### config.mk
export PLATFORM = asap7
export DESIGN_NAME = instruction_fetch_flat
export DESIGN_NICKNAME = d
export VERILOG_FILES = /design/src/rtl/instruction_fetch_pkg.sv /design/src/rtl/instruction_fetch_if.sv /design/src/rtl/instruction_fetch_fifo.sv /design/src/rtl/instruction_fetch.sv /design/src/flat_wrapper.sv
export SDC_FILE = /design/constraint.sdc
export NUM_CORES = 1
export LEC_CHECK = 0
export BUFFER_PORTS_ARGS = -buffer_cell BUFx2_ASAP7_75t_R
export CORE_UTILIZATION = 60
export CORNER = TC
export CTS_CLUSTER_SIZE = 24
export DETAILED_ROUTE_END_ITERATION = 8
export PLACE_DENSITY = 0.95
export SETUP_SLACK_MARGIN = 40.0
export SYNTH_ARGS = -nofsm -noshare
export SYNTH_HDL_FRONTEND = slang
export SYNTH_SLANG_ARGS = --single-unit
### constraint.sdc
# times in ps, capacitances in fF
create_clock -name clk -period 730 [get_ports clk]
set_clock_uncertainty 5 [all_clocks]
set_input_delay 0 -clock clk [delete_from_list [all_inputs] [get_ports clk]]
set_output_delay 0 -clock clk [all_outputs]
set_load 10 [all_outputs]
### src/rtl/instruction_fetch_pkg.sv
// Shared widths, memory-FSM state encoding and the prefetch entry layout
// for the fetch stage.
package instruction_fetch_pkg;

  localparam int unsigned INSTR_W = 32;
  localparam int unsigned ADDR_W  = 32;
  localparam logic [ADDR_W-1:0] PC_STEP = 32'd4;

  typedef enum logic [1:0] {
    M_IDLE    = 2'd0,
    M_WAIT    = 2'd1,
    M_DISCARD = 2'd2
  } mstate_t;

  typedef struct packed {
    logic [ADDR_W-1:0]  pc;
    logic [INSTR_W-1:0] instr;
  } fetch_entry_t;

  function automatic logic [ADDR_W-1:0] word_align(input logic [ADDR_W-1:0] a);
    return a & ~ADDR_W'(3);
  endfunction

endpackage

### src/rtl/instruction_fetch_if.sv
// Fetch-stage bus bundle: instruction-memory req/ack, redirect, and the
// DOR/ack_from_next handshake toward the decoder.
interface instruction_fetch_if;
  import instruction_fetch_pkg::*;

  logic               mem_req;
  logic [ADDR_W-1:0]  mem_addr;
  logic               mem_ack;
  logic [INSTR_W-1:0] mem_data;
  logic               redirect;
  logic [ADDR_W-1:0]  redirect_pc;
  logic               DOR;
  logic               ack_from_next;
  logic [INSTR_W-1:0] data_out;
  logic [ADDR_W-1:0]  pc_out;

  modport master (
    output mem_req, mem_addr, DOR, data_out, pc_out,
    input  mem_ack, mem_data, redirect, redirect_pc, ack_from_next
  );

  modport slave (
    input  mem_req, mem_addr, DOR, data_out, pc_out,
    output mem_ack, mem_data, redirect, redirect_pc, ack_from_next
  );

endinterface

### src/rtl/instruction_fetch_fifo.sv
// Prefetch FIFO of {pc, instr} entries. Flush wins over push and pop;
// callers guarantee no push when full and no pop when empty.
module instruction_fetch_fifo
  import instruction_fetch_pkg::*;
#(
  parameter int unsigned DEPTH = 2,
  localparam int unsigned AW = $clog2(DEPTH),
  localparam int unsigned CW = $clog2(DEPTH + 1)
) (
  input  logic         clk,
  input  logic         reset,
  input  logic         push,
  input  logic         pop,
  input  logic         flush,
  input  fetch_entry_t wdata,
  output fetch_entry_t head,
  output logic [CW-1:0] count
);

  fetch_entry_t  store [DEPTH];
  logic [AW-1:0] wr_ptr;
  logic [AW-1:0] rd_ptr;

  always_ff @(posedge clk) begin
    if (!reset) begin
      store  <= '{default: '0};
      wr_ptr <= '0;
      rd_ptr <= '0;
      count  <= '0;
    end else if (flush) begin
      wr_ptr <= '0;
      rd_ptr <= '0;
      count  <= '0;
    end else begin
      if (push) begin
        store[wr_ptr] <= wdata;
        wr_ptr        <= wr_ptr + 1'b1;
      end
      if (pop) begin
        rd_ptr <= rd_ptr + 1'b1;
      end
      if (push && !pop) begin
        count <= count + 1'b1;
      end else if (pop && !push) begin
        count <= count - 1'b1;
      end
    end
  end

  assign head = store[rd_ptr];

endmodule

### src/rtl/instruction_fetch.sv
// Fetch stage: owns the PC, issues word reads over req/ack into a prefetch
// FIFO and hands one instruction at a time to the decoder.
module instruction_fetch
  import instruction_fetch_pkg::*;
#(
  parameter logic [ADDR_W-1:0] RESET_PC   = '0,
  parameter int unsigned       FIFO_DEPTH = 2
) (
  input logic                 clk,
  input logic                 reset,
  instruction_fetch_if.master bus
);

  localparam int unsigned CW = $clog2(FIFO_DEPTH + 1);
  localparam logic [ADDR_W-1:0] RESET_PC_ALIGNED = word_align(RESET_PC);

  mstate_t           mstate, mstate_n;
  logic [ADDR_W-1:0] pc, pc_n;
  logic              mem_req_q, mem_req_n;
  logic [ADDR_W-1:0] mem_addr_q, mem_addr_n;
  logic              ack_q;
  logic              ack_edge;
  logic              push, pop, flush;
  logic [CW-1:0]     count;
  logic [CW:0]       occupancy;
  logic              credit;
  fetch_entry_t      push_entry;
  fetch_entry_t      head;

  instruction_fetch_fifo #(.DEPTH(FIFO_DEPTH)) u_fifo (
    .clk   (clk),
    .reset (reset),
    .push  (push),
    .pop   (pop),
    .flush (flush),
    .wdata (push_entry),
    .head  (head),
    .count (count)
  );

  // An outstanding request reserves a FIFO slot, so a push never meets a full FIFO.
  assign occupancy = {1'b0, count} + {{CW{1'b0}}, (mstate != M_IDLE)};
  assign credit    = occupancy < (CW + 1)'(FIFO_DEPTH);
  assign ack_edge  = bus.ack_from_next & ~ack_q;
  assign push_entry = '{pc: pc, instr: bus.mem_data};

  always_ff @(posedge clk) begin
    if (!reset) begin
      mstate     <= M_IDLE;
      pc         <= RESET_PC_ALIGNED;
      mem_req_q  <= 1'b0;
      mem_addr_q <= RESET_PC_ALIGNED;
      ack_q      <= 1'b0;
    end else begin
      mstate     <= mstate_n;
      pc         <= pc_n;
      mem_req_q  <= mem_req_n;
      mem_addr_q <= mem_addr_n;
      ack_q      <= bus.ack_from_next;
    end
  end

  always_comb begin
    mstate_n   = mstate;
    pc_n       = pc;
    mem_req_n  = mem_req_q;
    mem_addr_n = mem_addr_q;
    push       = 1'b0;
    flush      = bus.redirect;
    pop        = ack_edge & bus.DOR & ~bus.redirect;
    unique case (mstate)
      M_IDLE: begin
        // Holding off on redirect makes the next request use the new PC.
        if (credit && !bus.redirect) begin
          mem_req_n  = 1'b1;
          mem_addr_n = pc;
          mstate_n   = M_WAIT;
        end
      end
      M_WAIT: begin
        if (bus.mem_ack) begin
          push      = ~bus.redirect;
          pc_n      = pc + PC_STEP;
          mem_req_n = 1'b0;
          mstate_n  = M_IDLE;
        end else if (bus.redirect) begin
          mstate_n = M_DISCARD;
        end
      end
      M_DISCARD: begin
        if (bus.mem_ack) begin
          mem_req_n = 1'b0;
          mstate_n  = M_IDLE;
        end
      end
      default: mstate_n = M_IDLE;
    endcase
    if (bus.redirect) begin
      pc_n = word_align(bus.redirect_pc);
    end
  end

  assign bus.mem_req  = mem_req_q;
  assign bus.mem_addr = mem_addr_q;
  assign bus.DOR      = (count != '0);
  assign bus.data_out = head.instr;
  assign bus.pc_out   = head.pc;

endmodule
### src/flat_wrapper.sv
// flat-port wrapper written by rule: the top's interface ports become plain ports
module instruction_fetch_flat import instruction_fetch_pkg::*;
#(
  parameter logic [ADDR_W-1:0] RESET_PC   = '0,
  parameter int unsigned       FIFO_DEPTH = 2
)
  (clk, reset, bus_mem_req, bus_mem_addr, bus_DOR, bus_data_out, bus_pc_out, bus_mem_ack, bus_mem_data, bus_redirect, bus_redirect_pc, bus_ack_from_next);
  instruction_fetch_if bus_i ();
  input logic clk;
  input logic reset;
  output wire logic [$bits(bus_i.mem_req)-1:0] bus_mem_req;
  output wire logic [$bits(bus_i.mem_addr)-1:0] bus_mem_addr;
  output wire logic [$bits(bus_i.DOR)-1:0] bus_DOR;
  output wire logic [$bits(bus_i.data_out)-1:0] bus_data_out;
  output wire logic [$bits(bus_i.pc_out)-1:0] bus_pc_out;
  input wire logic [$bits(bus_i.mem_ack)-1:0] bus_mem_ack;
  input wire logic [$bits(bus_i.mem_data)-1:0] bus_mem_data;
  input wire logic [$bits(bus_i.redirect)-1:0] bus_redirect;
  input wire logic [$bits(bus_i.redirect_pc)-1:0] bus_redirect_pc;
  input wire logic [$bits(bus_i.ack_from_next)-1:0] bus_ack_from_next;
  assign bus_mem_req = bus_i.mem_req;
  assign bus_mem_addr = bus_i.mem_addr;
  assign bus_DOR = bus_i.DOR;
  assign bus_data_out = bus_i.data_out;
  assign bus_pc_out = bus_i.pc_out;
  assign bus_i.mem_ack = bus_mem_ack;
  assign bus_i.mem_data = bus_mem_data;
  assign bus_i.redirect = bus_redirect;
  assign bus_i.redirect_pc = bus_redirect_pc;
  assign bus_i.ack_from_next = bus_ack_from_next;
  instruction_fetch #(.RESET_PC(RESET_PC), .FIFO_DEPTH(FIFO_DEPTH)) u_core (.clk(clk), .reset(reset), .bus(bus_i));
endmodule
# After elaboration in Yosys (flattened, before gate mapping)
# Cells that the tools add are included.
[classes] bitwise=8 shifts=0 order_cmp=4 n_addsub=6 muxes=21 n_eq_ne=6 mul=0 n_reduce_logical=22 div=0
[op_table] op="64-bit 2-to-1 mux" n=4
[op_table] op="128-bit bitwise mux" n=1
[op_table] op="32-bit 2-to-1 mux" n=3
[op_table] op="64-bit demux with 1-bit select" n=1
[op_table] op="32-bit by 3-bit adder with 32-bit output, second input constant" n=1
[op_table] op="2-bit 2-to-1 mux" n=6
[op_table] op="2-bit nonzero test" n=6
[op_table] op="2-bit AND reduction" n=4
[op_table] op="2-bit one-hot mux with 3 select lines" n=1
[op_table] op="3-bit AND reduction" n=2
[op_table] op="2-bit >= comparator, second input constant" n=2
[op_table] op="1-bit logical AND" n=4
[op_table] op="1-bit 2-to-1 mux" n=4
[op_table] op="2-bit by 1-bit inequality test with 1-bit output, second input constant" n=2
[op_table] op="1-bit inverter with 2-bit output" n=2
[op_table] op="2-bit OR reduction" n=2
[op_table] op="2-bit by 1-bit adder with 3-bit output" n=1
[op_table] op="1-bit bitwise AND" n=3
[op_table] op="1-bit zero test" n=3
[op_table] op="3-bit by 2-bit less-than comparator with 1-bit output, second input constant" n=1
[op_table] op="3-bit inequality test, second input constant" n=1
[op_table] op="1-bit inverter" n=3
[op_table] op="1-bit adder, second input constant" n=2
[op_table] op="2-bit by 1-bit adder with 2-bit output, second input constant" n=1
[op_table] op="7 further kinds" n=7
[totals] elab_cells=80 ram_bits=0 latch_bits=0 rom_bits=0 output_inout_bits=98 n_memories=0 inputBits=69 ff_bits=200

# Depth between registers and ports, before layout
[depth] depth_word=7 ltp_mapped=8 depth_no_buf=5

# Hierarchy
# Synthesis repeated with hierarchy kept, for this count alone.
[hier_totals] hier_cells=1065 area_unflattened_um2=136.338
[by_module_without_submodules] module="instruction_fetch_fifo" seq_area_each_um2=38.491 cells_each=657 area_per_inst_um2=86.897 n_inst=1
[by_module_without_submodules] module="instruction_fetch" seq_area_each_um2=18.662 cells_each=408 area_per_inst_um2=49.441 n_inst=1

# Least setup slack after synthesis
# OpenSTA, ideal clock, no wires.
[synth_timing] path_kind="register to register" from="reg u_core.pc[11]" to="reg u_core.pc[25]" required_time_ps=707.6 slack_ps=420.7 path_stages_with_launch=7 period_less_slack_ps=309.3 path_buffers=1 setup_time_ps=17.4 t_arrival_ps=286.8 cell_sequence="DFFHQNx1 -> OR4x2 -> OR5x2 -> BUFx3 -> OR3x1 -> XNOR2x2 -> OA21x2"
[synth_between] elab_chain_cells=4
[synth_lines] element="start: declaration" line_no="instruction_fetch.sv:18" rtl="logic [ADDR_W-1:0] pc, pc_n;"
[synth_lines] element="start signal: assignment" line_no="instruction_fetch.sv:56" rtl="pc <= pc_n;"
[synth_lines] element="32-bit by 3-bit adder with 32-bit output" line_no="instruction_fetch.sv:83" rtl="pc_n = pc + PC_STEP;"
[synth_lines] element="32-bit 2-to-1 mux" line_no="instruction_fetch.sv:81" rtl="if (bus.mem_ack) begin"
[synth_lines] element="32-bit 2-to-1 mux" line_no="instruction_fetch.sv:71" rtl="unique case (mstate)"
[synth_lines] element="32-bit 2-to-1 mux" line_no="instruction_fetch.sv:98" rtl="if (bus.redirect) begin"
# No other way between the ends. The select of a mux whose other input is x is not followed.
# A chain may end at the register's enable or synchronous reset.

# Final worst setup path
[layout_timing] from="reg u_core.mstate[1]" to="reg u_core.u_fifo.store[26] (netlist name)"
[layout_between] elab_chain_cells=3
[layout_lines] element="start: declaration" line_no="instruction_fetch.sv:17" rtl="mstate_t mstate, mstate_n;"
[layout_lines] element="start signal: assignment" line_no="instruction_fetch.sv:55" rtl="mstate <= mstate_n;"
[layout_lines] element="2-bit by 1-bit equality test with 1-bit output" line_no="instruction_fetch.sv:71"
[layout_lines] element="1-bit 2-to-1 mux" line_no="instruction_fetch.sv:71"
[layout_lines] element="2-bit AND reduction (no source line)"
[layout_lines] element="end signal: indexed assignment" line_no="instruction_fetch_fifo.sv:36" rtl="store[wr_ptr] <= wdata;"
[layout_lines] element="end: declaration" line_no="instruction_fetch_fifo.sv:20" rtl="fetch_entry_t store [DEPTH];"
# No other way between the ends.

==> results.sh <==
export IMPL_route_detailed_drc=0
export IMPL_final_period_utilization_pct=70.5
export IMPL_final_common_cell="BUFx2"
export IMPL_port_buffers=160
export IMPL_synth_area_leaders="DFFHQNx1 (42%), NAND2x1 (15%), OA211x2 (14%)"
export IMPL_drv_cap=0
export IMPL_final_hold_viol_count=0
export IMPL_cts_sinks=192
export IMPL_yosys_warnings=1
export IMPL_path_class="flip-flop to flip-flop"
export IMPL_rsz0062_at_grt="no"
export IMPL_netlist_instances=1040
export IMPL_violations="slew limit"
export IMPL_cts_resized=0
export IMPL_cp_slowest_cell="DFFHQNx1"
export IMPL_final_cell_mix="BUFx2 (439), NAND2x1 (225), DFFHQNx1 (191)"
export IMPL_grt_max_degree=126
export IMPL_vias_per_cell=7.45
export IMPL_seq_area_frac_synth_pct=42.4
export IMPL_startpoint_type="flip-flop"
export IMPL_drt_iter0_drc=390
export IMPL_relSlewSlack_pct=-41.0
export IMPL_grt_usage_pct=13.9
export IMPL_dp_hpwl_um=1720
export IMPL_grt_pass1_wl_um=5110
export IMPL_start_util_pct=61.2
export IMPL_htree_levels=4
export IMPL_fin_tns_setup_ps=0
export IMPL_leakagePower_uw=0.162
export IMPL_pin_count=167
export IMPL_dr_pass1_iters=4
export IMPL_die_x_um=16.8
export IMPL_synth_largest_area_cell="DFFHQNx1"
export IMPL_period_minus_slack_ps=515
export IMPL_p_per_area_nw_per_um2=4320
export IMPL_avgSynthCellArea_um2=0.127
export IMPL_coreArea_um2=216
export IMPL_cp_buffers_inverters=3
export IMPL_postRouteWirelength_um=3450
export IMPL_path_cells="INVx1 > OR4x1 > OR2x2 > BUFx6f > NAND2x1 > OA211x2 > BUFx2"
export IMPL_finalMaxSlewViolations=95
export IMPL_ff2ff_setup_slack_ps=215
export IMPL_cts_hold_buf=253
export IMPL_grt_pass1_vias=10400
export IMPL_setup_violations=0
export IMPL_worstPathArrival_ps=582
export IMPL_stdcell_area_um2=168
export IMPL_wl_per_cell_um=2.25
export IMPL_vdd_drop_max_mv=1.87
export IMPL_ant_nets=0
export IMPL_setup_ws_ps=215
export IMPL_timing_fmax_mhz=1940
export IMPL_hp_class="primary input to flip-flop"
export IMPL_fp_dieArea_um2=283
export IMPL_netlist_area_um2=132
export IMPL_rows=54
export IMPL_cp_startpoint="u_core.mstate[1]"
export IMPL_cp_top_family="simple AND/OR/NAND/NOR gates"
export IMPL_endpoint_kind="flip-flop"
export IMPL_synth_seq_cells=192
export IMPL_clk_pin_slew_ps=20
export IMPL_max_stage_delay_ps=76
export IMPL_place_gp_congestion=0.570
export IMPL_area_growth_pct=27.5
export IMPL_grt_overflow=0
export IMPL_rr_worst_depth=7
export IMPL_pre_cts_ws_ps=311
export IMPL_numCtsBuffers=17
export IMPL_worst_pin_slew_ps=451
export IMPL_required_ps=798
export IMPL_cts_setup_buffers=0
export IMPL_num_vias=11500
export IMPL_n_antenna_cell=0
export IMPL_synth_cell_types=30
export IMPL_cts_tree="built"
export IMPL_status="complete, but fails checks"
export IMPL_cts_buffer_depth=2
export IMPL_timing_rr_start="u_core.mstate[1]"
export IMPL_layout_drive_gt1_share_pct=53.6
export IMPL_nets=1486
export IMPL_clock_latency_ps=88
export IMPL_synth_top_area_share_pct=42.4
export IMPL_fp_dieH_um=16.8
export IMPL_worstReg2RegEnd="u_core.u_fifo.store[26]"
export IMPL_placed_cell_area_um2=141
export IMPL_critPathMaxFanout=125
export IMPL_root_buffer="BUFx4"
export IMPL_crit_cells=7
export IMPL_crit_end="u_core.u_fifo.store[26]"
## final cells by class
cell class,count,area [µm²]
timing repair buffer,447,32.8
multi-input combinational,627,63.6
fill,711,47.4
clock buffer,19,4.01
tap,108,3.15
tie,4,0.175
clock inverter,13,3.02
inverter,128,5.60
sequential,192,56.0
## worst min-delay path, cell delays in order
cell	delay, ps
BUFx2	15
BUFx2	17
BUFx2	18
AO22x1	20
BUFx2	18
OA21x2	23
## synth_stat cells, drive strengths merged
cell type and count:
OAI21 5, NOR2 11, OR2 10, AND4 3
AO22 7, AND3 12, OR5 3, AOI211 3
AND5 1, BUF 92, DFFHQN 192, AO32 16
OR3 15, AO21 24, TIELO 1, NOR3 4
AOI221 1, XOR2 1, AND2 13, INV 128
AO221 2, XNOR2 7, OA21 89, OR4 14
OA211 161, NAND2 225
## flip-flops by register name, summed over array words and instances (netlist names)
signal,flops
u_core.ack_q,1
u_core.bus.mem_addr,30
u_core.bus.mem_req,1
u_core.mstate,2
u_core.pc,30
u_core.u_fifo.count,2
u_core.u_fifo.rd_ptr,1
u_core.u_fifo.store,124
u_core.u_fifo.wr_ptr,1
## layer usage
layer	part of all wire, %	GRT usage, %	wire length, µm
M2	29	27.6	1010
M3	56	31.8	1920
M4	11	3.57	395
M5	3.7	3.67	129
M6	0	0	0
M7	0	0	0
## worst min path at each step
stage | cells past startpoint | startpoint | slack (ps) | endpoint
CTS | 3 | bus_redirect_pc[8] | -45 | u_core.pc[8]
global placement | 2 | bus_ack_from_next | 20 | u_core.ack_q
detailed placement | 2 | bus_ack_from_next | 20 | u_core.ack_q
global route | 6 | bus_redirect_pc[7] | 0.8 | u_core.pc[7]
floorplan | 1 | bus_ack_from_next | 2 | u_core.ack_q
finish | 6 | bus_redirect_pc[7] | 3 | u_core.pc[7]
## logic make-up (layout without fill, tap and decap cells)
group	Yosys count	in the layout	synth area share, %
AO/OA/AOI/OAI	308	308	26.0
AND/OR/NAND/NOR	311	311	21.2
other	1	4	0.0331
buffers and inverters	220	607	9.42
flip-flops	192	192	42.4
XOR/XNOR	8	8	0.972
## stage by stage
step | instances | hold WS [ps] | power (µW) | utilization [%]
2_1_floorplan | 1043 | 2.04 | 426 | -
3_3_place_gp | 1226 | 20.2 | 445 | 65.3
3_5_place_dp | 1226 | 20.3 | 446 | 65.3
4_1_cts | 1511 | -45.1 | 719 | 77.1
5_1_grt | 1538 | 0.848 | 739 | 78.0
6_report | 1538 | 2.66 | 728 | 78.0
## power by group
part | switching (µW) | internal [µW]
clock network | 136 | 129
registers | 10.8 | 324
logic | 71.2 | 56.5
total | 218 | 510
No activity file was read; power rests on OpenSTA's default activity.
